==> config.mk <==
export PLATFORM = ihp-sg13g2
export DESIGN_NAME = axi_hp0_rd
export DESIGN_NICKNAME = d
export VERILOG_FILES = /design/src/rtl/axi_hp0_rd.sv
export SDC_FILE = /design/constraint.sdc
export NUM_CORES = 1
export LEC_CHECK = 0
export BUFFER_PORTS_ARGS = -buffer_cell sg13g2_buf_4
export CAP_MARGIN = 20
export CORE_UTILIZATION = 48
export CTS_CLUSTER_SIZE = 7
export DETAILED_ROUTE_END_ITERATION = 6
export GPL_TIMING_DRIVEN = 0
export PLACE_DENSITY = 0.87
export SLEW_MARGIN = 25
export SYNTH_ARGS = -nofsm -noshare
export SYNTH_HDL_FRONTEND = slang
export SYNTH_SLANG_ARGS = --single-unit
==> constraint.sdc <==
create_clock -name AXI_clk -period 1.1 [get_ports AXI_clk]
set_input_delay 0 -clock AXI_clk [delete_from_list [all_inputs] [get_ports AXI_clk]]
set_output_delay 0 -clock AXI_clk [all_outputs]
set_load 0.01 [all_outputs]
==> src/rtl/axi_hp0_rd.sv <==
// AXI3 read master for the Zynq HP0 port: walks a circular DDR region in fixed INCR
// bursts and unpacks each 64-bit beat into four 16-bit words on a valid/ready stream.
module axi_hp0_rd #(
  parameter logic [31:0] STAR_ADDR   = 32'h0040_0000,
  parameter int          BURST_LEN   = 16,
  parameter logic [31:0] FRAME_BYTES = 32'h0010_0000
) (
  input  logic        AXI_clk,
  input  logic        rst_n,
  input  logic        i_rd_en,
  input  logic        i_addr_rst,
  output logic [15:0] o_data,
  output logic        o_data_en,
  input  logic        i_data_rdy,
  output logic        o_frame_done,
  output logic        o_rd_err,
  output logic [31:0] AXI_araddr,
  output logic [3:0]  AXI_arlen,
  output logic [2:0]  AXI_arsize,
  output logic [1:0]  AXI_arburst,
  output logic [1:0]  AXI_arlock,
  output logic [3:0]  AXI_arcache,
  output logic [2:0]  AXI_arprot,
  output logic [3:0]  AXI_arqos,
  output logic        AXI_arvalid,
  input  logic        AXI_arready,
  input  logic [63:0] AXI_rdata,
  input  logic [5:0]  AXI_rid,
  input  logic [1:0]  AXI_rresp,
  input  logic        AXI_rlast,
  input  logic        AXI_rvalid,
  output logic        AXI_rready
);

  localparam logic [31:0] BURST_BYTES = 32'(BURST_LEN * 8);
  localparam logic [31:0] END_ADDR    = STAR_ADDR + FRAME_BYTES;

  typedef enum logic [1:0] {IDLE, ADDR, DATA} state_t;

  state_t      state;
  logic [31:0] addr;
  logic        arvalid_q;
  logic [63:0] beat_buf;
  logic [1:0]  word_idx;
  logic        buf_full;
  logic        rst_pend;
  logic        frame_done_q;
  logic        rd_err_q;
  logic [31:0] next_addr;
  logic        beat_ok;
  logic        word_acc;
  logic        unused_rid;

  assign AXI_arlen   = 4'(BURST_LEN - 1);
  assign AXI_arsize  = 3'b011;
  assign AXI_arburst = 2'b01;
  assign AXI_arlock  = 2'b00;
  assign AXI_arcache = 4'b0011;
  assign AXI_arprot  = 3'b000;
  assign AXI_arqos   = 4'b0000;
  assign unused_rid  = ^AXI_rid;

  assign AXI_araddr   = addr;
  assign AXI_arvalid  = arvalid_q;
  // Handshakes: a transfer occurs on the rising edge where valid & ready are both high.
  // rready is derived only from registers, so a freed buffer is re-offered one cycle later.
  assign AXI_rready   = (state == DATA) && !buf_full;
  assign o_data_en    = buf_full;
  assign o_frame_done = frame_done_q;
  assign o_rd_err     = rd_err_q;

  assign beat_ok   = AXI_rvalid && AXI_rready;
  assign word_acc  = buf_full && i_data_rdy;
  assign next_addr = addr + BURST_BYTES;

  always_comb begin
    o_data = beat_buf[15:0];
    case (word_idx)
      2'd1:    o_data = beat_buf[31:16];
      2'd2:    o_data = beat_buf[47:32];
      2'd3:    o_data = beat_buf[63:48];
      default: o_data = beat_buf[15:0];
    endcase
  end

  always_ff @(posedge AXI_clk or negedge rst_n) begin
    if (!rst_n) begin
      state        <= IDLE;
      addr         <= STAR_ADDR;
      arvalid_q    <= 1'b0;
      beat_buf     <= '0;
      word_idx     <= 2'd0;
      buf_full     <= 1'b0;
      rst_pend     <= 1'b0;
      frame_done_q <= 1'b0;
      rd_err_q     <= 1'b0;
    end else begin
      frame_done_q <= 1'b0;
      if (i_addr_rst) rst_pend <= 1'b1;
      case (state)
        IDLE: begin
          if (rst_pend || i_addr_rst) begin
            addr     <= STAR_ADDR;
            rst_pend <= 1'b0;
          end
          if (i_rd_en) begin
            state     <= ADDR;
            arvalid_q <= 1'b1;
          end
        end
        ADDR: begin
          if (AXI_arready) begin
            arvalid_q <= 1'b0;
            state     <= DATA;
          end
        end
        DATA: begin
          // rlast alone ends the burst, whatever the beat count.
          if (beat_ok && AXI_rlast) begin
            state <= IDLE;
            if (rst_pend || i_addr_rst) begin
              addr     <= STAR_ADDR;
              rst_pend <= 1'b0;
            end else if (next_addr == END_ADDR) begin
              addr         <= STAR_ADDR;
              frame_done_q <= 1'b1;
            end else begin
              addr <= next_addr;
            end
          end
        end
        default: state <= IDLE;
      endcase

      if (beat_ok) begin
        beat_buf <= AXI_rdata;
        word_idx <= 2'd0;
        buf_full <= 1'b1;
        if (AXI_rresp != 2'b00) rd_err_q <= 1'b1;
      end else if (word_acc) begin
        word_idx <= word_idx + 2'd1;
        if (word_idx == 2'd3) buf_full <= 1'b0;
      end
    end
  end

endmodule
==> impl_metrics.ini, run 1 <==
[run_status]
status = complete, but fails checks
violations = max-fanout violations, negative setup slack

[placement]
dpl.hpwl_um = 15500
portBuffers = 119
dp.cells = 588
place_congestion = 0.557
pre_cts_ws_ps = -643

[sta]
drv_fanout = 1
final.setup.tns_ps = -1830
drv_slew = 0
clock_skew_ps = 4.58
period_needed_ps = 1270
tightest_slew_ps = 295
setup_slack_ps = -172
hold_viol_final = 0
setup_viol = 27
fin_crit_sh_pct = 116
rsz0062_at_grt = yes
max_slew_margin_pct = 88.2
max_freq_mhz = 786

[synth]
synth_comb_area_leader = multiplexers
netlist-cell-type-count = 37
muxShareOfSynthArea_pct = 21.4
ys_seq_elements = 98
synthTopCellsByArea = dfrbpq_1, mux2_1, mux4_1
synthFlopType = dfrbpq_1
synth-compound-area-share_pct = 4.62
yosysTopAreaCellShare_pct = 55.1
ys_top_cells_by_count = dfrbpq_1, mux2_1, buf_1
synth_top_cell_by_area = dfrbpq_1
synthSimpleGateAreaFrac_pct = 12.2
synthesis.area_um2 = 8720
synth_area_per_cell_um2 = 21.4
netlist_instances = 407
yosys_warnings = 1
synth-seq-area-share_pct = 55.1
synth_xor_area_share_pct = 0.666
yosysMostFrequentCell = dfrbpq_1

[setup_path]
cp_slowest_cell = dfrbpq_2
crit_required_ps = 1300
setup.worst_path.start = AXI_araddr[16]
path_common_cell = buf_2
endpoint_kind = register
start_kind = register
cp_max_fo = 6
path_cells = nand3_1 -> buf_2 -> nor4_2 -> buf_2 -> buf_8 -> nand4_1 -> nand3b_1 -> o21ai_1
arrival_ps = 1480
reg2regPathDepth = 8
critPathKind = register to register
worst_path_largest_cell_delay_ps = 190
r2r_start = AXI_araddr[16]

[finish]
final_util_pct = 79.0
layout-drive-gt1-share_pct = 31.4
nets = 824
multi_input_area_um2 = 3470
seqCellArea_um2 = 4830
fin_cells = 757
fillers = 574
area_growth_pct = 61.1
num_antenna_cells = 0

[grt]
grt_pass1_wl_um = 35600
grtUsageTotal_pct = 11.1
grt-ovfl-total = 0
grt_pass1_vias = 4617
grt_start_max_net_pins = 17
antenna_found_initial = 0

[detailed_routing]
metal2Wirelength_um = 13300
vias_per_cell = 5.82
wl_um = 24100
drt_pre_antenna_iters = 4
dr_wl_metal4_um = 1130
drtAntennaViolNets = 0
drt-wirelength-per-cell_um = 31.9
vias = 4409
drc_errors = 0
wl_metal3_um = 9700
drt_iter0_drc = 301

[die]
rows = 35
io_pins = 155
die_x_um = 170
die_area_um2 = 28800
num_tap_cells = 0
start_util_pct = 49.0
die_h_um = 170
core_um2 = 17800

[clock_network]
clk_latency_ps = 340
cts_max_level = 4
cts_root_buf = buf_4
cts_made_buffers = 17
clock_path_buffers = 2
cts_tree = built
clk_pin_slew_ps = 40
clkSinkCount = 98

[run]
cap_violations = 0

[hold_path]
worstHoldPathType = primary input to register
min_from = AXI_rlast
holdPathStages = 5

[power_and_ir_drop]
p_leak_uw = 0.408
powerDensity_nw_per_um2 = 1030
vdd_drop_max_mv = 24.6
==> layer usage <==
layer | share of wire [%] | vias to the layer above | GRT usage, %
Metal5 | 0 | - | 0
Metal4 | 4.7 | 0 | 0.696
Metal3 | 40 | 146 | 16.1
Metal2 | 55 | 2080 | 29.2
Metal1 | - | 2183 | -
==> cells by family after synthesis <==
group	after synthesis
simple gates	108
buf+inv	69
xor+xnor	4
compound gates	41
other cells	2
mux	85
flops	98
==> path summary, 6_finish.rpt <==
kind	to	slack [ps]
max reg2reg	AXI_araddr[30]	-170
min in group asynchronous	AXI_araddr[17]	140
max in group asynchronous	beat_buf[2]	340
min reg2reg	state[1]	300
min	AXI_araddr[8]	80
max	AXI_araddr[30]	-170
==> state kept, by name, summed over array words and instances, names as in the netlist <==
name	cells
beat_buf	64
AXI_araddr	25
state	2
word_idx	2
AXI_arvalid	1
o_data_en	1
o_frame_done	1
o_rd_err	1
rst_pend	1
==> layout make-up <==
type / instances / share of cell area [%]
Tie cell: 29 / 1.50
Multi-Input combinational cell: 238 / 24.7
Timing Repair Buffer: 296 / 30.9
Clock buffer: 18 / 2.84
Clock inverter: 14 / 0.542
Inverter: 16 / 0.620
Sequential cell: 98 / 34.4
Buffer: 48 / 4.48
==> power breakdown <==
group	total (uW)	switching [uW]	internal, uW
clock	2130	985	1150
sequential	7110	494	6620
combinational	5160	1860	3300
==> cell usage in the layout (no fill, tap or decap), drive strengths merged, types with 14 or more instances in the layout <==
master and instances:
buf 292, dfrbpq 98, dlygate4sd3 70, mux2 69, inv 30, o21ai 20, tielo 20, nand3 18
nor2 18, mux4 16, nand2 16, a21oi 14
==> per-stage QoR <==
step	power (uW)	instance area, um2	hold slack [ps]
after detailed placement	11000	10900	183
after CTS	13800	13600	16.1
after floorplan	9310	8960	97.0
after global placement	10700	10700	182
after global routing	15000	14000	65.4
final	14400	14000	82.9
==> critical path: cells and delay by family (launching register included) <==
family | cells | cell delay, ps
and+or+nand+nor | 4 | 550
DFF | 1 | 190
buffers and inverters | 3 | 350
AOI/OAI and AO/OA | 1 | 50
==> what timing repair did <==
item                                    4_1_cts  5_1_grt
hold buffers                                 70        0
resized for setup                           107       41
pin swaps                                    30       20
setup buffers                                56       23
hold endpoints to repair                     72        0
endpoints found under the setup margin       99      101
(Power assumes the default switching activity.)
==> run 2, diff against run 1 <==
- RECOVER_POWER: default -> 25
- SKIP_LAST_GASP: default -> 1
==> run 2 against run 1 <==
  * The run still ends with max-fanout violations, negative setup slack unresolved
  * Design area shrank 0.18%
  * Count of clock-buffer cells in the layout did not move
  * Register-to-register slack worse by 20 ps
  * Non-clock buffer count rose by 1
  * Clock skew up 0.89 ps
  * Sequential power hardly changed
==> impl_metrics.ini, run 2 (synthesized netlist as in run 1, its figures left out) <==
[grt]
grt_pass1_wl_um = 35400
use_metal3_pct = 16.0
grt_pass1_vias = 4625
antenna_found_initial = 0
grt-ovfl-total = 0
grtUsageTotal_pct = 11.1
grt_util_metal2_pct = 29.5
busiest_layer = Metal2
grt_start_max_net_pins = 17
gr-usage-metal4_pct = 0.522

[clock_network]
clk_pin_slew_ps = 40
clk_latency_ps = 340
clock_path_buffers = 2
cts_tree = built
cts_max_level = 4
cts_root_buf = buf_4
cts_made_buffers = 17
clkSinkCount = 98

[detailed_routing]
drc_errors = 0
vias_per_cell = 5.92
wl_um = 24500
vias = 4485
drt_pre_antenna_iters = 4
drt-wirelength-per-cell_um = 32.4
drt_iter0_drc = 305
drtAntennaViolNets = 0

[run_status]
status = complete, but fails checks
violations = max-fanout violations, negative setup slack

[finish]
nets = 825
top_register = beat_buf
area_growth_pct = 60.8
largest_reg_flops = 64
num_antenna_cells = 0
final_cell_mix = buf_4, buf_1, dfrbpq_1
layout-drive-gt1-share_pct = 31.1
fin_area_um2 = 14000
final_common_cell = buf_4

[power_and_ir_drop]
p_seq_share_pct = 49.7
vdd_drop_max_mv = 25.0
power.switching_uw = 3360
comb_power_share_pct = 35.4
powerDensity_nw_per_um2 = 1020
p_clk_share_pct = 14.9
p_leak_uw = 0.408
switching_share_pct = 23.4
intPower_uw = 11000
p_total_uw = 14400

[hold_path]
worstHoldPathType = primary input to register

[die]
die_h_um = 170
rows = 35
core_um2 = 17800
die_x_um = 170
num_tap_cells = 0
die_area_um2 = 28800
io_pins = 155
start_util_pct = 49.0

[setup_path]
endpoint_kind = register
start_kind = register
arrival_ps = 1500
crit_required_ps = 1310
cp_max_fo = 6
critPathKind = register to register

[run]
cap_violations = 0

[placement]
placed_area_um2 = 10900
portBuffers = 119
dpl.hpwl_um = 15500
place_congestion = 0.557
pre_cts_ws_ps = -643

[sta]
hold_viol_final = 0
max_slew_margin_pct = 88.2
drv_fanout = 1
timing.hold.ws_ps = 47.7
period_needed_ps = 1290
rsz0062_at_grt = yes
tightest_slew_ps = 296
setup_slack_ps = -194
fin_crit_sh_pct = 118
drv_slew = 0
setup_viol = 26
max_freq_mhz = 773
clock_skew_ps = 5.47
[run 2: timing repair]
action | in CTS | in global routing
endpoints found under the hold margin | 72 | 0
hold buffers | 70 | 0
resized for setup | 102 | 41
setup endpoints to repair | 99 | 101
setup buffers | 56 | 22
pin swaps | 27 | 17
[run 2: power by group through the flow]
stage | sequential (uW) | clock [uW] | combinational (uW)
finish | 7140 | 2140 | 5090
floorplan | 6950 | 0 | 2360
global placement | 7040 | 0 | 3660
global route | 7220 | 2300 | 5360
detailed placement | 7120 | 0 | 3840
CTS | 7110 | 2110 | 4560
[run 2: final timing paths]
path | start | end | slack [ps] | cells past startpoint
setup / recovery | AXI_araddr[16] | AXI_araddr[30] | -190 | 8
hold / removal | AXI_rlast | AXI_araddr[31] | 50 | 5
setup reg to reg | AXI_araddr[16] | AXI_araddr[30] | -190 | 8
hold reg to reg | state[0] | state[1] | 320 | 1
max in group asynchronous | rst_n | beat_buf[50] | 230 | 5
min in group asynchronous | rst_n | AXI_araddr[17] | 250 | 3
[run 2: final cells by class]
class,instances,area (um2)
buffer,48,608
clock buffer,18,399
clock inverter,14,76.2
fill,580,3760
inverter,16,87.1
multi-input combinational,238,3490
sequential,98,4830
tie,29,210
timing repair buffer,297,4320
[run 2: per-stage QoR]
stage	std cells	TNS, ps	util, %
finish	758	-1910	78.9
global route	758	-3620	78.9
CTS	741	-1730	76.1
detailed placement	588	-31100	61.5
global placement	553	-12090	60.1
floorplan	434	-114	-
[run 2: per-layer routing]
layer | part of all wire (%) | wire length, um
Metal5 | 0 | 0
Metal2 | 56 | 13700
Metal4 | 4.4 | 1080
Metal3 | 40 | 9740
[run 2: worst max-delay path, cell delays in order (launching register included)]
cell and delay [ps]:
dfrbpq_2 190, nand3_1 110, buf_2 110, nor4_2 170, buf_2 150, buf_8 90, nand4_1 140, nand3b_1 150
o21ai_1 50
==> run 3, diff against run 2 <==
- CORE_UTILIZATION: 48 -> 50
- PLACE_DENSITY: 0.87 -> 0.86
- clock period: 1.1 -> 1.3 ns (I/O delays scaled with it)
==> run 3 against run 2 <==
  * The flow finishes with violations (max-fanout violations)
  * Sequential cell count did not move
  * Register-to-register slack better by 200 ps
  * Critical endpoint is now AXI_araddr[23]
  * Design area decreased by 6.5%
  * Utilization fell by 1.3 points
  * Setup slack improved by 200 ps
  * Worst hold slack better by 15 ps
  * Combinational power fell by 27%
==> impl_metrics.ini, run 3 (synthesized netlist as in run 1, its figures left out) <==
[die]
die_h_um = 167
num_tap_cells = 0
die_x_um = 167
io_pins = 155
core_um2 = 16900
die_area_um2 = 27900
rows = 34
start_util_pct = 51.6

[finish]
num_antenna_cells = 0
layout-drive-gt1-share_pct = 27.1
final_cell_mix = buf_4, dfrbpq_1, buf_1
fillers = 588
final_util_pct = 77.5
seqCellArea_um2 = 4820
area_growth_pct = 50.3
final_common_cell = buf_4
nets = 791
top_register = beat_buf
multi_input_area_um2 = 3420
largest_reg_flops = 64

[detailed_routing]
drt-wirelength-per-cell_um = 31.5
drtAntennaViolNets = 0
vias_per_cell = 5.91
drc_errors = 0
drt_iter0_drc = 270
wl_um = 22800
drt_pre_antenna_iters = 4
vias = 4273

[sta]
fin_crit_sh_pct = 99.7
setup_viol = 0
final.setup.tns_ps = 0
rsz0062_at_grt = yes
period_needed_ps = 1300
max_slew_margin_pct = 89.9
setup_slack_ps = 3.69
max_freq_mhz = 771
tightest_slew_ps = 254
timing.hold.ws_ps = 62.2
drv_slew = 0
drv_fanout = 1
hold_viol_final = 0
clock_skew_ps = 6.17

[clock_network]
cts_made_buffers = 17
cts_max_level = 4
clkSinkCount = 98
clock_path_buffers = 2
clk_latency_ps = 340
clk_pin_slew_ps = 40
cts_root_buf = buf_4
cts_tree = built

[power_and_ir_drop]
p_leak_uw = 0.381
vdd_drop_max_mv = 9.82
powerDensity_nw_per_um2 = 880

[grt]
antenna_found_initial = 0
grt_start_max_net_pins = 17
grt_pass1_vias = 4307
grt_pass1_wl_um = 33100
grt-ovfl-total = 0
grtUsageTotal_pct = 10.7

[setup_path]
crit_required_ps = 1520
worst_path_largest_cell_delay_ps = 190
path_common_cell = buf_1
start_kind = register
endpoint_kind = register
arrival_ps = 1510
path_cells = buf_8 -> nor2b_2 -> nand4_1 -> buf_1 -> buf_1 -> buf_1 -> buf_1 -> buf_1 -> or4_1 -> nand3_1
cp_slowest_cell = dfrbpq_1
cp_max_fo = 8
critPathKind = register to register

[placement]
place_congestion = 0.545
portBuffers = 119
dpl.hpwl_um = 15700
pre_cts_ws_ps = -435

[run_status]
violations = max-fanout violations
status = complete, but fails checks

[hold_path]
worstHoldPathType = primary input to register

[run]
cap_violations = 0
==> run 3: per-layer routing <==
metal / routed length (um) / GRT usage, % / part of all wire, % / vias to the layer above
Metal4: 726 / 0.393 / 3.2 / 0
Metal2: 12900 / 28.9 / 57 / 2039
Metal5: 0 / 0 / 0 / -
Metal1: - / - / - / 2117
Metal3: 9170 / 15.1 / 40 / 117
==> run 3: power by group <==
group	total, uW	internal, uW	switching [uW]
combinational	3740	2330	1420
clock	1780	962	816
sequential	6010	5590	416
total	11500	8880	2650
==> run 3: critical path, delay by kind of cell, from the launching register on <==
family	cells	cell delay [ps]
buffers and inverters	6	470
DFF	1	190
and+or+nand+nor	4	530
==> run 3: final timing paths <==
kind                            start             end  slack (ps)  cells past startpoint
setup / recovery             state[1]  AXI_araddr[23]           4                     10
hold / removal             AXI_rvalid  AXI_araddr[21]          60                      6
setup reg to reg             state[1]  AXI_araddr[23]           4                     10
hold reg to reg              o_rd_err        o_rd_err         310                      1
max in group asynchronous       rst_n    beat_buf[12]         430                      5
min in group asynchronous       rst_n    beat_buf[24]         300                      3
==> run 3: through the flow <==
step,cell area (um2),total power (uW),instances
6_report,13100,11500,723
5_1_grt,13100,12000,723
4_1_cts,12800,11300,700
3_5_place_dp,10900,9260,588
3_3_place_gp,10600,9050,553
2_1_floorplan,8910,7860,434
==> run 3: repair_timing <==
action                                  4_1_cts  5_1_grt
gates resized for setup                      35       39
endpoints found under the setup margin       83       61
pin swaps                                     5       15
hold buffers                                 71        0
endpoints found under the hold margin        74        0
setup buffers                                11       25
==> run 3: layout make-up <==
cell class,count,share of cell area (%)
Sequential cell,98,36.8
Timing Repair Buffer,259,27.5
Multi-Input combinational cell,238,26.1
Buffer,52,3.81
Clock buffer,17,2.99
Tie cell,29,1.61
Inverter,16,0.664
Clock inverter,14,0.581
